<file path="src/rtl/fetch_ctrl_if.sv">
// Handshake/bus bundle between the fetch sequencer and the fetch/execute datapath.
// master: the sequencer (fetch_ctrl); slave: the datapath / execute side.
interface fetch_ctrl_if;
    localparam int unsigned OFF_W  = 16;
    localparam int unsigned WORD_W = 32;

    logic              exec_done;
    logic              branch_taken;
    logic [OFF_W-1:0]  branch_offset;
    logic              halt;
    logic              pc_ld_en;
    logic              pc_sel;
    logic [WORD_W-1:0] pc_immed;
    logic              ir_ld_en;
    logic              instr_valid;
    logic              halted;
    logic [WORD_W-1:0] retired_cnt;
    logic [WORD_W-1:0] taken_cnt;

    modport master (
        input  exec_done, branch_taken, branch_offset, halt,
        output pc_ld_en, pc_sel, pc_immed, ir_ld_en, instr_valid, halted,
               retired_cnt, taken_cnt
    );

    modport slave (
        output exec_done, branch_taken, branch_offset, halt,
        input  pc_ld_en, pc_sel, pc_immed, ir_ld_en, instr_valid, halted,
               retired_cnt, taken_cnt
    );
endinterface

</file>
<file path="src/rtl/fetch_ctrl.sv">
// Instruction-fetch sequencer: RESET_WAIT -> FETCH -> LATCH -> EXEC -> UPDATE -> FETCH ...
// One instruction in flight; all outputs are registered copies of next-state decodes.
// Optional feature macro: FETCH_PERF_CNT_EN builds the retired/taken-branch counters;
// without it retired_cnt and taken_cnt are tied to 0.
module fetch_ctrl #(
    parameter int unsigned RESET_HOLD = 1
) (
    input  logic         clk,
    input  logic         rst,
    fetch_ctrl_if.master bus
);
    localparam int unsigned HOLD_W = 4;
    localparam int unsigned WORD_W = 32;

    typedef enum logic [2:0] {
        S_RESET_WAIT,
        S_FETCH,
        S_LATCH,
        S_EXEC,
        S_UPDATE,
        S_HALTED
    } state_t;

    state_t              state, state_nx;
    logic [HOLD_W-1:0]   hold_cnt, hold_cnt_nx;
    logic                capture_c;

    logic                pc_ld_en_q, pc_sel_q, ir_ld_en_q, instr_valid_q, halted_q;
    logic                pc_ld_en_nx, pc_sel_nx, ir_ld_en_nx, instr_valid_nx, halted_nx;
    logic [WORD_W-1:0]   pc_immed_q, pc_immed_nx;

    // Next-state, capture decode and next output values
    always_comb begin
        state_nx       = state;
        hold_cnt_nx    = hold_cnt;
        capture_c      = 1'b0;
        pc_immed_nx    = pc_immed_q;

        case (state)
            S_RESET_WAIT: begin
                if (hold_cnt == HOLD_W'(RESET_HOLD)) begin
                    state_nx    = S_FETCH;
                    hold_cnt_nx = '0;
                end else begin
                    hold_cnt_nx = hold_cnt + HOLD_W'(1);
                end
            end
            S_FETCH:  state_nx = S_LATCH;
            S_LATCH:  state_nx = S_EXEC;
            S_EXEC: begin
                if (bus.exec_done) begin
                    capture_c   = 1'b1;
                    pc_immed_nx = {{14{bus.branch_offset[15]}}, bus.branch_offset, 2'b00};
                    state_nx    = bus.halt ? S_HALTED : S_UPDATE;
                end
            end
            S_UPDATE: state_nx = S_FETCH;
            S_HALTED: state_nx = S_HALTED;
            default:  state_nx = S_RESET_WAIT;
        endcase

        // Moore outputs decoded from the state being entered, then registered
        pc_ld_en_nx    = (state_nx == S_UPDATE);
        pc_sel_nx      = capture_c && !bus.halt && bus.branch_taken;
        ir_ld_en_nx    = (state_nx == S_LATCH);
        instr_valid_nx = (state_nx == S_EXEC);
        halted_nx      = (state_nx == S_HALTED);
    end

    // State, hold counter, captured offset and output registers
    always_ff @(posedge clk or posedge rst) begin
        if (rst) begin
            state         <= S_RESET_WAIT;
            hold_cnt      <= '0;
            pc_immed_q    <= '0;
            pc_ld_en_q    <= 1'b0;
            pc_sel_q      <= 1'b0;
            ir_ld_en_q    <= 1'b0;
            instr_valid_q <= 1'b0;
            halted_q      <= 1'b0;
        end else begin
            state         <= state_nx;
            hold_cnt      <= hold_cnt_nx;
            pc_immed_q    <= pc_immed_nx;
            pc_ld_en_q    <= pc_ld_en_nx;
            pc_sel_q      <= pc_sel_nx;
            ir_ld_en_q    <= ir_ld_en_nx;
            instr_valid_q <= instr_valid_nx;
            halted_q      <= halted_nx;
        end
    end

    assign bus.pc_ld_en    = pc_ld_en_q;
    assign bus.pc_sel      = pc_sel_q;
    assign bus.pc_immed    = pc_immed_q;
    assign bus.ir_ld_en    = ir_ld_en_q;
    assign bus.instr_valid = instr_valid_q;
    assign bus.halted      = halted_q;

`ifdef FETCH_PERF_CNT_EN
    logic [WORD_W-1:0] retired_q, taken_q;

    // Retired counts every capture (halting included); taken excludes halting captures
    always_ff @(posedge clk or posedge rst) begin
        if (rst) begin
            retired_q <= '0;
            taken_q   <= '0;
        end else if (capture_c) begin
            retired_q <= retired_q + WORD_W'(1);
            if (bus.branch_taken && !bus.halt) begin
                taken_q <= taken_q + WORD_W'(1);
            end
        end
    end

    assign bus.retired_cnt = retired_q;
    assign bus.taken_cnt   = taken_q;
`else
    assign bus.retired_cnt = '0;
    assign bus.taken_cnt   = '0;
`endif

endmodule

</file>
<file path="src/flat_wrapper.sv">
// flat-port wrapper written by rule: the top's interface ports become plain ports
module fetch_ctrl_flat 
#(
    parameter int unsigned RESET_HOLD = 1
)
  (clk, rst, bus_exec_done, bus_branch_taken, bus_branch_offset, bus_halt, bus_pc_ld_en, bus_pc_sel, bus_pc_immed, bus_ir_ld_en, bus_instr_valid, bus_halted, bus_retired_cnt, bus_taken_cnt);
  fetch_ctrl_if bus_i ();
  input  logic clk;
  input  logic rst;
  input wire logic [$bits(bus_i.exec_done)-1:0] bus_exec_done;
  input wire logic [$bits(bus_i.branch_taken)-1:0] bus_branch_taken;
  input wire logic [$bits(bus_i.branch_offset)-1:0] bus_branch_offset;
  input wire logic [$bits(bus_i.halt)-1:0] bus_halt;
  output wire logic [$bits(bus_i.pc_ld_en)-1:0] bus_pc_ld_en;
  output wire logic [$bits(bus_i.pc_sel)-1:0] bus_pc_sel;
  output wire logic [$bits(bus_i.pc_immed)-1:0] bus_pc_immed;
  output wire logic [$bits(bus_i.ir_ld_en)-1:0] bus_ir_ld_en;
  output wire logic [$bits(bus_i.instr_valid)-1:0] bus_instr_valid;
  output wire logic [$bits(bus_i.halted)-1:0] bus_halted;
  output wire logic [$bits(bus_i.retired_cnt)-1:0] bus_retired_cnt;
  output wire logic [$bits(bus_i.taken_cnt)-1:0] bus_taken_cnt;
  assign bus_i.exec_done = bus_exec_done;
  assign bus_i.branch_taken = bus_branch_taken;
  assign bus_i.branch_offset = bus_branch_offset;
  assign bus_i.halt = bus_halt;
  assign bus_pc_ld_en = bus_i.pc_ld_en;
  assign bus_pc_sel = bus_i.pc_sel;
  assign bus_pc_immed = bus_i.pc_immed;
  assign bus_ir_ld_en = bus_i.ir_ld_en;
  assign bus_instr_valid = bus_i.instr_valid;
  assign bus_halted = bus_i.halted;
  assign bus_retired_cnt = bus_i.retired_cnt;
  assign bus_taken_cnt = bus_i.taken_cnt;
  fetch_ctrl #(.RESET_HOLD(RESET_HOLD)) u_core (.clk(clk), .rst(rst), .bus(bus_i));
endmodule
</file>
<file path="config.mk">
export PLATFORM = asap7
export DESIGN_NAME = fetch_ctrl_flat
export DESIGN_NICKNAME = d
export VERILOG_FILES = /design/src/rtl/fetch_ctrl_if.sv /design/src/rtl/fetch_ctrl.sv /design/src/flat_wrapper.sv
export SDC_FILE = /design/constraint.sdc
export NUM_CORES = 1
export LEC_CHECK = 0
export BUFFER_PORTS_ARGS = -buffer_cell BUFx2_ASAP7_75t_R
export CORE_MARGIN = 3
export CORE_UTILIZATION = 49
export CORNER = TC
export DETAILED_ROUTE_END_ITERATION = 10
export MAX_ROUTING_LAYER = M5
export PLACE_DENSITY = 0.88
export SLEW_MARGIN = 10
export SYNTH_ARGS = -nofsm -noshare
export SYNTH_HDL_FRONTEND = slang
export SYNTH_SLANG_ARGS = --single-unit
</file>
<file path="constraint.sdc">
# times in ps, capacitances in fF
create_clock -name clk -period 480 [get_ports clk]
set_input_delay 72 -clock clk [delete_from_list [all_inputs] [get_ports clk]]
set_output_delay 72 -clock clk [all_outputs]
set_load 3 [all_outputs]
</file>
---- Yosys cells after proc, flatten, opt, wreduce, memory -nomap -nowiden ----
Cells that the tools add are included.
cells by class
  $add $sub $neg .......................... 1
  mux-type cells .......................... 7
  reduce and logical (&&, ||, !) cells .... 5
  equal/unequal tests ..................... 10
operators by type and width
  kind                 count
  $pmux 3 s6           1
  $eq 3x2->1 const B   4
  $eq 3x3->1 const B   4
  $mux 3               2
  $add 4x1->4 const B  1
  $eq 4x1->1 const B   1
  $mux 4               1
  $eq 3x1->1 const B   1
  $logic_not 3->1      1
  $mux 1               3
  $logic_and 1x1->1    2
  $reduce_and 2->1     1
  $logic_not 1->1      1
word-level totals
  output and inout port bits .............. 101
  flip-flop bits (word level) ............. 28
  word-level logic and storage cells ...... 31
  input port bits ......................... 21

---- Depth between registers and ports, before layout ----
Gate-level depths: netlist (run 1).
  word-level depth ........................ 4
  depth in mapped cells ................... 5
  depth with buffers taken out ............ 3

---- Worst setup path before layout (run 1) ----
No wires, ideal clock.
  path type ............................... register -> output
  from .................................... reg, netlist name u_core.bus.pc_immed[17]
  to ...................................... out bus_pc_immed[18]
  slack ................................... 264.0 ps
  cell stages (with the launch flop) ...... 3
  required time ........................... 408.0 ps
  buffers on the path ..................... 1
  arrival ................................. 144.0 ps
  cell sequence ........................... DFFASRHQNx1 -> INVx1 -> BUFx2
RTL lines
  what           RTL line            RTL
  end, declared  flat_wrapper.sv:16  output wire logic [$bits(bus_i.pc_immed)-1:0] bus_pc_immed;

---- Worst setup path after layout (run 1) ----
  from .................................... reg u_core.state[0]
  to ...................................... reg u_core.pc_immed_q[6] (netlist: u_core.bus.pc_immed[6])
between the ends
  word-level cells in the longest chain between the ends .. 2
ends and longest elaborated chain
  what                        RTL line          RTL
  start, declared             fetch_ctrl.sv:24  state_t state, state_nx;
  start signal, assigned      fetch_ctrl.sv:82  state <= state_nx;
  $eq 3x2->1                  fetch_ctrl.sv:39  case (state)
  $reduce_and 2->1 (no line)  --
  end signal, assigned        fetch_ctrl.sv:84  pc_immed_q <= pc_immed_nx;
  end, declared               fetch_ctrl.sv:30  logic [WORD_W-1:0] pc_immed_q, pc_immed_nx;
Every way passes these cells.
A chain may end at the register's enable or synchronous reset.

==> flow_metrics.tcl, run 1 <==
set metrics [dict create \
    coreArea_um2 48.5 \
    hold_violations 0 \
    drt-vias-per-instance 5.37 \
    slew_headroom_pct 25.0 \
    clk_path_buf_depth 2 \
    grt-ovfl-total 0 \
    root_buffer "BUFx2" \
    dieArea_um2 176 \
    synth_ff_type "DFFASRHQNx1" \
    yosysWarnings 1 \
    worstSetupEndpoint "u_core.bus.pc_immed[6]$_DFFE_PP0P_" \
    worstReg2RegStart "u_core.state[0]$_DFF_PP0_" \
    grt_pass1_vias 1677 \
    cts_resized 0 \
    syn_avg_cell_area_um2 0.125 \
    cellLeakagePower_nw 16.4 \
    setup_viol 0 \
    routed_wl_um 746 \
    seq_area_frac_synth_pct 41.2 \
    holdWs_ps 27.2 \
    async_reset_ff_share_pct 100 \
    worst_pin_slew_ps 240 \
    antenna_cells 0 \
    power_density_mw_per_mm2 13000 \
    post-route-period-util_pct 65.8 \
    drc 0 \
    finalSetupTns_ps 0 \
    rsz0062_at_grt "no" \
    crit_start "u_core.state[0]$_DFF_PP0_" \
    grt_start_max_net_pins 29 \
    nNetsFinal 291 \
    r2r_end "u_core.bus.pc_immed[6]$_DFFE_PP0P_" \
    finalNonFillerCells 319 \
    ir_worst_vdd_mv 2.36 \
    cts_tree "done" \
    clk_pin_slew_worst_paths_ps 45 \
    path_max_fanout 20 \
    clk_latency_ps 51 \
    detailed_place_hpwl_um 672 \
    maxSlewViolCount 0 \
    drtIter0Drc 33 \
    gp_congestion 0.550 \
    vias 1712 \
    ant_nets 0 \
    placed_cells 315 \
    postCtsSetupRepairBufs 0 \
    fmax_mhz 3170 \
    min_period_ps 316 \
    endpoint_kind "flop" \
    ys_types 27 \
    final_common_cell "TIELOx1" \
    reg2reg_slack_ps 164 \
    synth_area_leaders "DFFASRHQNx1 41%, BUFx2 23%, OR5x1 7.7%" \
    yosys.area.top_type "DFFASRHQNx1" \
    ios 122 \
    maxCapViolCount 0 \
    ctsHoldBuffers 0 \
    dp_slack_ps 176 \
    arrival_ps 351 \
    track_usage_pct 6.34 \
    numPortBuffers 55 \
    synth_seq_cells 28 \
    critical_path.startpoint_type "flop" \
    cp.required_ps 515 \
    die-width_um 13.3 \
    synth_top_area_share_pct 41.2 \
    start_util_pct 53.1 \
    clock-sinks 28 \
    numCtsBuffers 3 \
    dr.pass1.iters 2 \
    wl_per_cell_um 2.34 \
    skew_ps 4.98 \
    die_h_um 13.3 \
    layout_common_cells "66 x TIELOx1, 58 x BUFx2, 28 x DFFASRHQNx1, 28 x TIEHIx1, 24 x INVx1" \
    status "finished, final reports clean" \
    htreeDepth 1 \
    critPathKind "reg -> reg" \
    rows 25 \
    worst_r2r_path_depth 3 \
    timing.final.ws_setup_ps 164 \
    grt_pass1_wl_um 1040 \
    areaGrowthSynthToFinish_pct 12.1 \
    drive_above_1_share_pct 34.9 \
    syn_area_um2 25.8 \
    synth_cells 206 \
    hp-class "in -> reg" \
    finish.utilization_pct 59.6 \
]
## synth_stat cells, types with 2 or more instances
library cell and instances:
BUFx2 80, BUFx3 4, XOR2x2 3, INVx1 24, OR5x1 17, OA21x2 17, DFFASRHQNx1 28, AND3x1 3
INVx2 3, AO21x1 2, NAND2x1 3, BUFx6f 4, OR2x2 2, AND2x2 3
## power by group
part           internal, W  total (W)  switching (W)
Combinational    0.0000906   0.000210       0.000120
Sequential        0.000106   0.000132      0.0000261
Clock            0.0000135  0.0000331      0.0000196
Total             0.000210   0.000376       0.000166
## critical path, stage by stage (launching register included)
cell	delay (ps)
DFFASRHQNx1	122
INVx2	40
AND4x1	90
OA21x2	42
## worst min path at each step
stage	end	cells after the start	from	slack, ps
2_1_floorplan	u_core.bus.pc_sel$_DFF_PP0_	1	bus_branch_taken	74
3_3_place_gp	u_core.bus.pc_immed[10]$_DFFE_PP0P_	2	u_core.bus.pc_immed[10]$_DFFE_PP0P_	72
3_5_place_dp	u_core.bus.pc_immed[16]$_DFFE_PP0P_	2	u_core.bus.pc_immed[16]$_DFFE_PP0P_	73
4_1_cts	u_core.bus.pc_sel$_DFF_PP0_	2	bus_branch_taken	26
5_1_grt	u_core.bus.pc_sel$_DFF_PP0_	2	bus_branch_taken	23
6_report	u_core.bus.pc_sel$_DFF_PP0_	2	bus_branch_taken	27
## layer usage
layer	up-vias	global-route usage [%]	part of all wire (%)	routed length (um)
M4	83	4.01	17	126
M2	829	6.67	25	183
M7	-	-	0	0
M1	618	-	-	-
M3	182	9.79	45	332
M5	0	3.71	14	104
M6	0	-	0	0
## through the flow
stage / cell area, um^2 / total power, W
floorplan: 29.8 / 0.000322
global placement: 28.5 / 0.000343
detailed placement: 28.5 / 0.000348
CTS: 28.9 / 0.000379
global route: 28.9 / 0.000392
finish: 28.9 / 0.000376
## cell families after synthesis
group	synth area share (%)
compound gates	9.62
flops	41.2
simple gates	15.1
other cells	0.340
buf+inv	31.3
xor+xnor	2.49
## layout make-up
cell class / count / area, um^2
Inverter: 28 / 1.30
Clock buffer: 4 / 0.394
Tap cell: 50 / 1.46
Timing Repair Buffer: 55 / 4.01
Sequential cell: 28 / 10.6
Multi-Input combinational cell: 60 / 7.00
Fill cell: 295 / 19.6
Tie cell: 94 / 4.11
## sequential cells by signal (all words and copies together), names as in the netlist
register and count:
u_core.state 3, u_core.bus.ir_ld_en 1, u_core.bus.pc_immed 16, u_core.bus.pc_ld_en 1, u_core.hold_cnt 4, u_core.bus.pc_sel 1
u_core.bus.instr_valid 1, u_core.bus.halted 1
(Power assumes the default switching activity.)
==> run 2, diff against run 1 <==
- CORE_UTILIZATION: 49 -> 45
- PLACE_DENSITY: 0.88 -> 0.82
- clock period: 480 -> 300 ps (I/O delays scaled with it)
==> flow_metrics.tcl, run 2 (synthesis gave the netlist of run 1 again) <==
set metrics [dict create \
    status "finished, final reports clean" \
    crit_start "u_core.state[2]$_DFF_PP0_" \
    hold_violations 0 \
    hp-start "bus_branch_taken" \
    drc 0 \
    grt_start_max_net_pins 20 \
    m4_length_um 151 \
    vias 1705 \
    cp.required_ps 334 \
    postCtsSetupRepairBufs 0 \
    setup_viol 0 \
    drive_above_1_share_pct 35.4 \
    layout_common_cells "66 x TIELOx1, 58 x BUFx2, 28 x DFFASRHQNx1, 28 x TIEHIx1, 24 x INVx1" \
    antenna_cells 0 \
    clk_pin_slew_worst_paths_ps 44 \
    areaGrowthSynthToFinish_pct 12.9 \
    n_fill_cell 324 \
    wl_m2_um 195 \
    detailed_place_hpwl_um 672 \
    routed_wl_um 748 \
    htreeDepth 1 \
    cellLeakagePower_nw 16.5 \
    die_h_um 13.6 \
    fmax_mhz 4000 \
    ir_worst_vdd_mv 4.70 \
    skew_ps 6.20 \
    track_usage_pct 6.07 \
    numCtsBuffers 3 \
    rows 27 \
    worst_r2r_path_depth 2 \
    maxSlewViolCount 0 \
    gp_congestion 0.553 \
    drt-vias-per-instance 5.25 \
    r2r_end "u_core.bus.pc_immed[9]$_DFFE_PP0P_" \
    rsz0062_at_grt "no" \
    nNetsFinal 294 \
    grt_pass1_wl_um 1040 \
    hp-class "in -> reg" \
    dp_slack_ps 58.6 \
    worst_pin_slew_ps 130 \
    cts_resized 0 \
    maxCapViolCount 0 \
    timing.final.ws_setup_ps 49.9 \
    grt-ovfl-total 0 \
    register_area_um2 10.6 \
    wl_per_cell_um 2.30 \
    coreArea_um2 54.7 \
    clk_path_buf_depth 2 \
    final_common_cell "TIELOx1" \
    ios 122 \
    post-route-period-util_pct 83.4 \
    multiInputGateArea_um2 7.00 \
    arrival_ps 284 \
    hold_end "u_core.bus.pc_sel$_DFF_PP0_" \
    power_density_mw_per_mm2 20500 \
    clk_latency_ps 52 \
    reg2reg_slack_ps 50 \
    ant_nets 0 \
    dr.pass1.iters 2 \
    endpoint_kind "flop" \
    path_max_fanout 18 \
    root_buffer "BUFx2" \
    hold_depth 2 \
    slew_headroom_pct 59.5 \
    drtIter0Drc 19 \
    start_util_pct 47.1 \
    cts_tree "done" \
    critical_path.startpoint_type "flop" \
    largest_reg_flops 16 \
    min_period_ps 250 \
    wl_m3_um 301 \
    numPortBuffers 55 \
    dieArea_um2 184 \
    finalSetupTns_ps 0 \
    die-width_um 13.6 \
    ctsHoldBuffers 0 \
    critPathKind "reg -> reg" \
    clock-sinks 28 \
    worstReg2RegStart "u_core.state[2]$_DFF_PP0_" \
    grt_pass1_vias 1611 \
]
## run 2: cell types whose count changed in the layout (fill, tap and decap cells not counted), sizes merged
cell / previous run / this run
BUF: 59 / 61
## run 2: how the worst max path moves through the flow
stage	endpoint	slack, ps	cells after the start
2_1_floorplan	u_core.hold_cnt[3]$_DFFE_PP0P_	91	3
3_3_place_gp	u_core.bus.pc_immed[4]$_DFFE_PP0P_	64	2
3_5_place_dp	u_core.bus.pc_immed[15]$_DFFE_PP0P_	59	2
4_1_cts	bus_pc_immed[17]	50	2
5_1_grt	u_core.bus.pc_immed[9]$_DFFE_PP0P_	41	2
6_report	u_core.bus.pc_immed[9]$_DFFE_PP0P_	50	2
## run 2: cell type report
class                   count  area share (%)
tie cells                  94            14.1
multi-input cells          60            24.1
inverters                  28            4.46
repair buffers             58            14.7
clock buffers               3           0.752
well taps                  54            5.41
flip-flops and latches     28            36.5
## run 2: power by group
group          total (W)  leakage (nW)  internal [W]  switching, W
sequential      0.000192          4.87      0.000169     0.0000226
combinational   0.000364          11.4      0.000150      0.000214
clock          0.0000405         0.205     0.0000105     0.0000300
## run 2: per-stage QoR
stage / area (um^2) / std cells / util, % / power (W) / hold slack, ps
CTS: 29.1 / 325 / 53.2 / 0.000601 / 1.33
floorplan: 29.8 / 298 / - / 0.000515 / 47.3
global route: 29.1 / 325 / 53.2 / 0.000623 / 0.737
global placement: 28.9 / 322 / 52.8 / 0.000559 / 65.0
detailed placement: 28.9 / 322 / 52.8 / 0.000564 / 65.1
finish: 29.1 / 325 / 53.2 / 0.000596 / 1.88
## run 2: per-layer routing
metal / vias to the layer above / track usage, % / share of wire (%)
M5: 0 / 2.90 / 13
M7: - / - / 0
M1: 623 / - / -
M4: 71 / 4.11 / 20
M6: 0 / - / 0
M2: 828 / 7.45 / 26
M3: 183 / 8.71 / 40
## run 2: worst max-delay path, cell delays in order, from the launching register on
cell and delay, ps:
DFFASRHQNx1 95, AND4x1 91, OA21x2 42
